**config.mk**
```make
export PLATFORM = asap7
export DESIGN_NAME = dmem_arbiter
export DESIGN_NICKNAME = d
export VERILOG_FILES = /design/src/rtl/dmem_arbiter.sv
export SDC_FILE = /design/constraint.sdc
export NUM_CORES = 1
export LEC_CHECK = 0
export BUFFER_PORTS_ARGS = -buffer_cell BUFx3_ASAP7_75t_R
export CAP_MARGIN = 20
export CORE_MARGIN = 1
export CORE_UTILIZATION = 33
export CORNER = WC
export CTS_CLUSTER_DIAMETER = 10
export DETAILED_ROUTE_END_ITERATION = 12
export PLACE_DENSITY_LB_ADDON = 0.2
export SLEW_MARGIN = 15
export SYNTH_ARGS = -nofsm -noshare
export SYNTH_HDL_FRONTEND = slang
export SYNTH_SLANG_ARGS = --single-unit
```
**constraint.sdc**
```tcl
# times in ps, capacitances in fF
create_clock -name clk -period 350 [get_ports clk]
set_input_delay 87.5 -clock clk [delete_from_list [all_inputs] [get_ports clk]]
set_output_delay 87.5 -clock clk [all_outputs]
set_load 1 [all_outputs]
```
**src/rtl/dmem_arbiter.sv**
```systemverilog
// dmem_arbiter: round-robin CPU/host arbiter for the single-port data memory, with host lock.
// Optional macro DMEM_ARB_BOUNDS_EN: accesses with addr >= DEPTH are suppressed and flagged on err.
module dmem_arbiter #(
  parameter int unsigned DATA_W = 37,
  parameter int unsigned ADDR_W = 8,
  parameter int unsigned DEPTH  = 32,
  localparam int unsigned MA_W  = $clog2(DEPTH)
) (
  input  logic              clk,
  input  logic              rst_n,
  // CPU load/store port
  input  logic              c_req,
  input  logic              c_we,
  input  logic [ADDR_W-1:0] c_addr,
  input  logic [DATA_W-1:0] c_wdata,
  output logic              c_gnt,
  output logic              c_rvalid,
  output logic [DATA_W-1:0] c_rdata,
  // Host loader/debug port
  input  logic              h_req,
  input  logic              h_we,
  input  logic [ADDR_W-1:0] h_addr,
  input  logic [DATA_W-1:0] h_wdata,
  input  logic              h_lock,
  output logic              h_gnt,
  output logic              h_rvalid,
  output logic [DATA_W-1:0] h_rdata,
  // Memory array port
  output logic              m_en,
  output logic              m_we,
  output logic [MA_W-1:0]   m_addr,
  output logic [DATA_W-1:0] m_wdata,
  input  logic [DATA_W-1:0] m_rdata,
  output logic              err
);

  typedef enum logic {StIdle, StHlock} state_e;
  typedef enum logic {OwnCpu = 1'b0, OwnHost = 1'b1} owner_e;

  state_e state_q;
  owner_e last_q;
  owner_e rd_owner_q;
  logic   rd_valid_q;

  logic              c_win, h_win;
  logic              any_gnt;
  logic              sel_we;
  logic [ADDR_W-1:0] sel_addr;
  logic [DATA_W-1:0] sel_wdata;
  logic              oob;
  logic              rd_zero;

  // Arbitration: the lock restricts ownership to the host; otherwise ties go to the
  // requester that was not granted most recently.
  always_comb begin
    c_win = 1'b0;
    h_win = 1'b0;
    unique case (state_q)
      StIdle: begin
        if (c_req && h_req) begin
          if (last_q == OwnHost) begin
            c_win = 1'b1;
          end else begin
            h_win = 1'b1;
          end
        end else begin
          c_win = c_req;
          h_win = h_req;
        end
      end
      StHlock: begin
        h_win = h_req;
      end
      default: begin
        c_win = 1'b0;
        h_win = 1'b0;
      end
    endcase
  end

  assign c_gnt   = c_win & rst_n;
  assign h_gnt   = h_win & rst_n;
  assign any_gnt = c_gnt | h_gnt;

  assign sel_we    = h_win ? h_we    : c_we;
  assign sel_addr  = h_win ? h_addr  : c_addr;
  assign sel_wdata = h_win ? h_wdata : c_wdata;

`ifdef DMEM_ARB_BOUNDS_EN
  localparam logic [ADDR_W:0] DepthLim = (ADDR_W + 1)'(DEPTH);

  logic err_q;
  logic rd_zero_q;

  assign oob = ({1'b0, sel_addr} >= DepthLim);

  // Out-of-range reads still return a (zero) beat so the requester never stalls.
  always_ff @(posedge clk or negedge rst_n) begin
    if (!rst_n) begin
      err_q     <= 1'b0;
      rd_zero_q <= 1'b0;
    end else begin
      err_q     <= any_gnt & oob;
      rd_zero_q <= oob;
    end
  end

  assign err     = err_q;
  assign rd_zero = rd_zero_q;
`else
  logic unused_addr_hi;

  // Upper address bits are dropped so accesses wrap modulo DEPTH.
  assign unused_addr_hi = ^sel_addr[ADDR_W-1:MA_W];
  assign oob            = 1'b0;
  assign err            = 1'b0;
  assign rd_zero        = 1'b0;
`endif

  assign m_en    = any_gnt & ~oob;
  assign m_we    = m_en & sel_we;
  assign m_addr  = any_gnt ? sel_addr[MA_W-1:0] : '0;
  assign m_wdata = any_gnt ? sel_wdata : '0;

  always_ff @(posedge clk or negedge rst_n) begin
    if (!rst_n) begin
      state_q    <= StIdle;
      last_q     <= OwnHost;
      rd_valid_q <= 1'b0;
      rd_owner_q <= OwnCpu;
    end else begin
      if (any_gnt) begin
        last_q <= h_gnt ? OwnHost : OwnCpu;
      end
      rd_valid_q <= any_gnt & ~sel_we;
      rd_owner_q <= h_gnt ? OwnHost : OwnCpu;
      unique case (state_q)
        StIdle: begin
          if (h_gnt && h_lock) begin
            state_q <= StHlock;
          end
        end
        StHlock: begin
          // Leave on an unlocked host grant, or when the host neither requests nor locks.
          if (h_gnt ? !h_lock : (!h_req && !h_lock)) begin
            state_q <= StIdle;
          end
        end
        default: begin
          state_q <= StIdle;
        end
      endcase
    end
  end

  assign c_rvalid = rd_valid_q & (rd_owner_q == OwnCpu);
  assign h_rvalid = rd_valid_q & (rd_owner_q == OwnHost);
  assign c_rdata  = (c_rvalid && !rd_zero) ? m_rdata : '0;
  assign h_rdata  = (h_rvalid && !rd_zero) ? m_rdata : '0;

endmodule

```
# == Yosys cells after proc, flatten, opt, wreduce, memory -nomap -nowiden ==
# Cells that the tools add are included.
# classes
add_sub_neg,0
multipliers,0
div,0
n_lt_le_gt_ge,0
n_eq_ne,0
shift,0
muxes,18
bitwise,10
reduce_logical,5
# op_table
operator,n
two-way mux 37 bit,4
two-way mux 1 bit,10
two-way mux 5 bit,2
bitwise AND 1 bit,6
one-hot mux 1 bit (2 select lines),2
logical AND 1 bit,3
inverter 1 bit,3
zero test 1 bit,2
OR 1 bit,1
# totals
ff_bits,4
latch_bits,0
ramBits,0
mem_bits_ro,0
inputBits,134
out_inout_bits,123
wordCells,37
mem_count,0

# == Longest topological paths before layout ==
# Gate-level depths: netlist of the first run.
# depth
word_depth,7
mapped_depth,4
depth_no_buf,3

# == Worst setup path before layout of the first run ==
# OpenSTA, ideal clock, no wires.
# synth_path
path_type,reg-to-output
start,register state_q
end,output port m_wdata[27]
t_arrival_ps,282.6
t_required_ps,262.5
setup_slack_ps,-20.1
stages_incl_launch_ff,5
n_path_buf,1
path_cell_list,DFFASRHQNx1 -> AND2x4 -> BUFx3 -> OA211x2 -> OA21x2
# synth_via
elab_chain_cells,5
elab_cells_between_ends,8
cone_classes,mux (4); bitwise (4)
# synth_rtl
item,line_no,rtl
"start, declared",40,state_e state_q;
"start signal, assigned",127,state_q <= StIdle;
"start signal, assigned",140,state_q <= StHlock;
"start signal, assigned",146,state_q <= StIdle;
inverter 1 bit,-,
one-hot mux 1 bit (2 select lines),58,unique case (state_q)
bitwise AND 1 bit,82,assign h_gnt = h_win & rst_n;
OR 1 bit,83,assign any_gnt = c_gnt | h_gnt;
two-way mux 37 bit (*),123,assign m_wdata = any_gnt ? sel_wdata : '0;
"end, declared",32,"output logic [DATA_W-1:0] m_wdata,"
# Every way passes the cells marked *; elsewhere a longest branch is shown, timed or not.

# == Worst setup path after layout of the first run ==
# layout_path
start,register state_q
end,output port m_wdata[34]
# The elaborated chain is that of the path after synthesis.

==> results of run 1 <==
## critical path: stages, from the launching register on
cell	delay, ps
DFFASRHQNx1	84
BUFx6f	36
NAND2x2	21
BUFx6f	40
OA211x2	51
OA21x2	38
BUFx3	27
## cells in the mapped netlist
cell         instances  area (um^2)
BUFx4f               1        0.117
OAI22x1              1        0.146
AOI21x1              1        0.117
TIELOx1              1       0.0437
OA211x2             86         10.0
DFFASRHQNx1          4         1.52
NOR2x1               1       0.0875
AO21x1               3        0.262
AND3x1              39         3.41
AND2x2              40         3.50
AND2x4               1        0.146
BUFx3               15         1.31
NAND2x1              3        0.262
TIEHIx1              1       0.0437
INVx1                6        0.262
BUFx2               29         2.11
OA21x2              46         4.69
## power by group through the flow
| stage | logic [mW] | clock network [mW] | registers (mW) |
|---|---|---|---|
| after floorplan | 0.0905 | 0 | 0.0113 |
| after global placement | 0.150 | 0 | 0.0119 |
| after detailed placement | 0.151 | 0 | 0.0119 |
| after CTS | 0.171 | 0.0113 | 0.0118 |
| after global routing | 0.181 | 0.0117 | 0.0119 |
| final | 0.174 | 0.0111 | 0.0118 |
## per-layer routing
metal	part of all wire [%]	routed length (um)	global-route usage, %	vias up
M5	8.3	121	5.86	0
M4	17	242	6.23	117
M6	0	0	0	0
M7	0	0	0	-
M2	31	457	25.8	2193
M1	-	-	-	1560
M3	44	643	24.6	470
## cell type report
cell class                      count  area share, %
Clock buffer                        3          0.361
Sequential cell                     4           2.50
Multi-Input combinational cell    224           42.0
Tap cell                           66           3.18
Inverter                            6          0.505
Tie cell                            5          0.361
Timing Repair Buffer              295           51.1
## cell families after synthesis
group / Yosys count
buffers and inverters: 51
AND/OR/NAND/NOR: 84
flip-flops: 4
AO/OA/AOI/OAI: 137
other: 2
## worst max path at each step
stage                 startpoint          end  slack, ps  cells after the start
6_report       state_q$_DFF_PN0_  m_wdata[34]        -89                      6
5_1_grt        state_q$_DFF_PN0_   m_wdata[0]       -100                      6
4_1_cts        state_q$_DFF_PN0_   m_wdata[4]        -89                      6
3_5_place_dp   state_q$_DFF_PN0_   m_wdata[6]        -58                      4
3_3_place_gp   state_q$_DFF_PN0_  m_wdata[36]        -56                      4
2_1_floorplan  state_q$_DFF_PN0_  m_wdata[27]        -20                      4
## repair_timing
item,4_1_cts,5_1_grt
setup endpoints to repair,122,122
setup buffers,11,4
gates cloned,15,1
pin swaps,68,28
hold buffers,0,0
gates resized for setup,103,39
## registers in the layout, summed over array words and instances (netlist names)
register and count:
last_q 1, rd_valid_q 1, rd_owner_q 1, state_q 1
## metrics by stage
step	cell area, um^2	setup slack, ps
6_report	60.6	-89.0
5_1_grt	60.6	-99.7
4_1_cts	58.7	-88.5
3_5_place_dp	51.2	-58.4
3_3_place_gp	51.2	-55.6
2_1_floorplan	28.4	-19.8
==> run metrics, run 1 <==
Relative slew margins=78.2%; IO buf count=249; simple logic cell fraction of the synthesized area=26.4%; Bufs on Longest Clock Path=2; power density cells=3250 nW/um^2; core outline area=81.8 um^2; GPL Wtd Cong=0.552; hpwl dp=around 960 um; largest net degree at the start of global routing=30; die height=11.2 um; Highest Clock Rate=2.28 GHz; final clock skew=1.92 ps; Worst R2R Setup Slack=25 ps; initial DRC count=between 150 and 200; footprint of the multi-input gates=25.4 um^2; final period utilization=125%; vias in the first global route=slightly below 4000; number of nets in the layout=673; latest clock arrival within the worst-skew pair=51 ps; CP endpoint kind=output port; area delta synth->final=116%; Fillers=about 420; starting density of the core=34.3%; flip-flop and latch area=1.52 um^2; combinational share of power=88.4%; Avg Cell Area, Syn=0.101 um^2; complex-gate fraction of the synthesized area=between 50% and 60%; internal power=about 120 uW; Final ANT Viol Nets=0; via count=~4300; Total Power=197 uW; Final Hold Viols=0; Tightest Pin Transition=69.9 ps; R2R Path Start=state_q$_DFF_PN0_; clk slew on worst S/H paths=15 ps; CTS root buf=BUFx2; final count of pins violating max slew=0; Leak=roughly 1300 nW; Switching Fraction=about two fifths; post-synthesis adder-cell area fraction=0%; post-layout util=between 70 and 80%; Placed Cells=574; worst path arrival time=351 ps; peak supply drop=1.45 mV; register area share after synthesis=5.40%; total track usage=between 10% and 20%; Clock Power Share=~5.6%; Yosys reg bits=4; final wirelength=between 1000 and 1500 um; crit path kind=register to output port; Max Cap Viol=0; Syn Std Cell Area=~28 um^2; Total Neg Setup Slack=-8206 ps; IO Pins=257; ANT cells=0; leading cell types in the layout, fill and taps excluded=BUFx3 (218), OA211x2 (86), BUFx6f (63); final worst slack=-89.0 ps; crit path max fanout=15; outcome=complete, but fails checks; global route overflow=0; TritonCTS clock tree=done; largest family of logic cells by synthesized area=compound AO/OA/AOI/OAI gates; die area=126 um^2; clock sink count=4; unrepaired setup endpoints after global routing=yes; most common cell after layout, fill and taps aside=BUFx3; post-synthesis cell count=roughly 280; Initial DRT Pass Iterations=4; Worst R2R Path Depth=6; first-pass GRT wire length=2050 um; final setup fails=122; NetSw=76.4 uW; site row count=33; Remaining DRCs=0; share of cells above drive strength 1=approximately nine tenths; Hold Crit Class=input pin to async pin; number of vias per cell=around 7; xor/xnor share of the synthesized area=0%; Final min period=439 ps; H-tree levels=1; critical path required time=263 ps; sequential power share=6.0%; worst hold slack=73.9 ps; post-synthesis cell type count=17; FF-to-FF End=rd_owner_q$_DFF_PN0_; Die W=11.2 um; CTS Buf Count=3; yosys warns=1; crit start category=register; final cell count without fillers=603; violated checks=negative setup slack; wire length per cell=2.43 um
No activity file was read; power rests on OpenSTA's default activity.
==> run 2: changes to the inputs <==
TNS_END_PERCENT = 30   (was unset)
==> run metrics, run 2 (synthesis results as in run 1) <==
outcome=complete, but fails checks; violated checks=negative setup slack; critical path required time=263 ps (about the same); die area=126 um^2 (unchanged); Total Power=181 uW (-8.1%); share of cells above drive strength 1=88.4% (-0.78 points); CP Buf/Inv Count=3 (unchanged); starting density of the core=34.3% (unchanged); clock sink count=4 (unchanged); CTS Hold Bufs=0 (unchanged); Relative slew margins=73.8% (-4.4 points); hpwl dp=974 um (+1.7%); power density cells=3440 nW/um^2 (+5.8%); H-tree levels=1 (unchanged); Hold Crit Class=input pin to register; Leak=980 nW (-26%); M3 global-route usage=21.1% (-3.5 points); GPL Wtd Cong=0.560 (+1.6%); latest clock arrival within the worst-skew pair=49 ps (-2 ps); largest net degree at the start of global routing=39 (+30%); worst path arrival time=349 ps (-2 ps); M4 Use GR=6.26% (+0.032 points); global route overflow=0 (unchanged); core outline area=81.8 um^2 (unchanged); IO buf count=249 (unchanged); area delta synth->final=87.5%; CP endpoint kind=output port; Largest delay share family, worst path=buffers and inverters; M2 Use GR=22.3% (-3.5 points); critical path, cell by cell=BUFx6f, NAND2x2, BUFx6f, OA211x2, OA21x2, BUFx3; final count of pins violating max slew=0 (unchanged); total track usage=11.2% (-1.6 points); site row count=33 (unchanged); CTS Buf Count=3 (unchanged); ANT cells=0 (unchanged); die height=11.2 um (unchanged); final clock skew=1.58 ps (-0.332 ps); most common cell after layout, fill and taps aside=BUFx3; placed cell area=51.4 um^2 (+0.46%); unrepaired setup endpoints after global routing=yes; global routing's busiest layer=M2; Fillers=549 (+31%); leading cell types in the layout, fill and taps excluded=BUFx3 (251), OA211x2 (86), OA21x2 (46); final worst slack=-86.8 ps (+2.17 ps); final wirelength=1240 um (-15%); Max Cap Viol=0 (unchanged); Initial DRT Pass Iterations=4 (unchanged); Crit-path slowest cell=DFFASRHQNx1; Bufs on Longest Clock Path=2 (unchanged); final period utilization=125% (-0.62 points); Tightest Pin Transition=84.0 ps (+14.1 ps); CTS root buf=BUFx2; crit path max fanout=15 (unchanged); Highest Clock Rate=2.29 GHz (+0.50%); first-pass GRT wire length=1830 um (-11%); crit start category=register; final setup fails=121 (-0.82%); crit path kind=register to output port; Die W=11.2 um (unchanged); TritonCTS clock tree=done; Final Hold Viols=0 (unchanged); clk slew on worst S/H paths=13 ps (-2 ps); Final min period=437 ps (-2.17 ps); via count=3929 (-9.5%); crit-path most repeated cell=BUFx6f; Design Area, Final=52.6 um^2 (-13%); wire length per cell=2.13 um (-12%); Remaining DRCs=0 (unchanged); CP max stage delay=89 ps (+5 ps); peak supply drop=1.17 mV (-19%); Final ANT Viol Nets=0 (unchanged); Total Neg Setup Slack=-5850 ps (+2356 ps); number of nets in the layout=654 (-2.8%); vias in the first global route=3738 (-5.8%); initial DRC count=127 (-20%); Place WS=-56.6 ps (+1.75 ps); number of vias per cell=6.73 (-6.5%); post-layout util=64.3% (-9.7 points); IO Pins=257 (unchanged)
[run 2: worst register-to-register path, stage by stage (launching register included)]
cell         delay [ps]
DFFASRHQNx1          89
BUFx6f               40
NAND2x2              29
BUFx6f               40
OA21x2               37
AND2x2               32
BUFx2                27
[run 2: where the power goes]
group / leakage (nW) / switching, mW / internal [mW]
combinational: 969 / 0.0651 / 0.0929
clock: 2.83 / 0.00373 / 0.00669
sequential: 8.75 / 0.00145 / 0.0102
total: 980 / 0.0703 / 0.110
[run 2: timing repair]
| action | 4_1_cts | 5_1_grt |
|---|---|---|
| setup buffers | 1 | 0 |
| hold endpoints to repair | 0 | 0 |
| gates resized for setup | 9 | 2 |
| setup endpoints to repair | 121 | 122 |
| pin swaps | 30 | 11 |
| gates cloned | 4 | 0 |
[run 2: final cells by class]
cell class	count	area (um^2)	area share, %
multi-input cells	224	23.3	44.2
well taps	66	1.92	3.66
tie cells	5	0.219	0.416
clock buffers	3	0.219	0.416
flip-flops and latches	4	1.52	2.88
inverters	6	0.292	0.554
repair buffers	276	25.2	47.9
[run 2: through the flow]
stage                     cells  hold slack (ps)
after floorplan             281             44.7
after global placement      576              146
after detailed placement    576              148
after CTS                   584             93.2
after global routing        584             92.4
final                       584             94.4
[run 2: worst paths after layout]
kind	from	to	slack, ps	depth (start not counted)
max in group asynchronous	rst_n	last_q$_DFFE_PN1P_	192	3
hold / removal	h_lock	state_q$_DFF_PN0_	94	3
setup reg to reg	state_q$_DFF_PN0_	rd_owner_q$_DFF_PN0_	25	6
min in group asynchronous	rst_n	last_q$_DFFE_PN1P_	113	3
setup / recovery	state_q$_DFF_PN0_	m_wdata[1]	-87	6
hold reg to reg	last_q$_DFFE_PN1P_	last_q$_DFFE_PN1P_	149	2
[run 2: metal layers]
metal,wire [um],vias to the layer above
M1,-,1522
M6,0,0
M2,408,1946
M4,195,107
M7,0,-
M5,112,0
M3,527,354
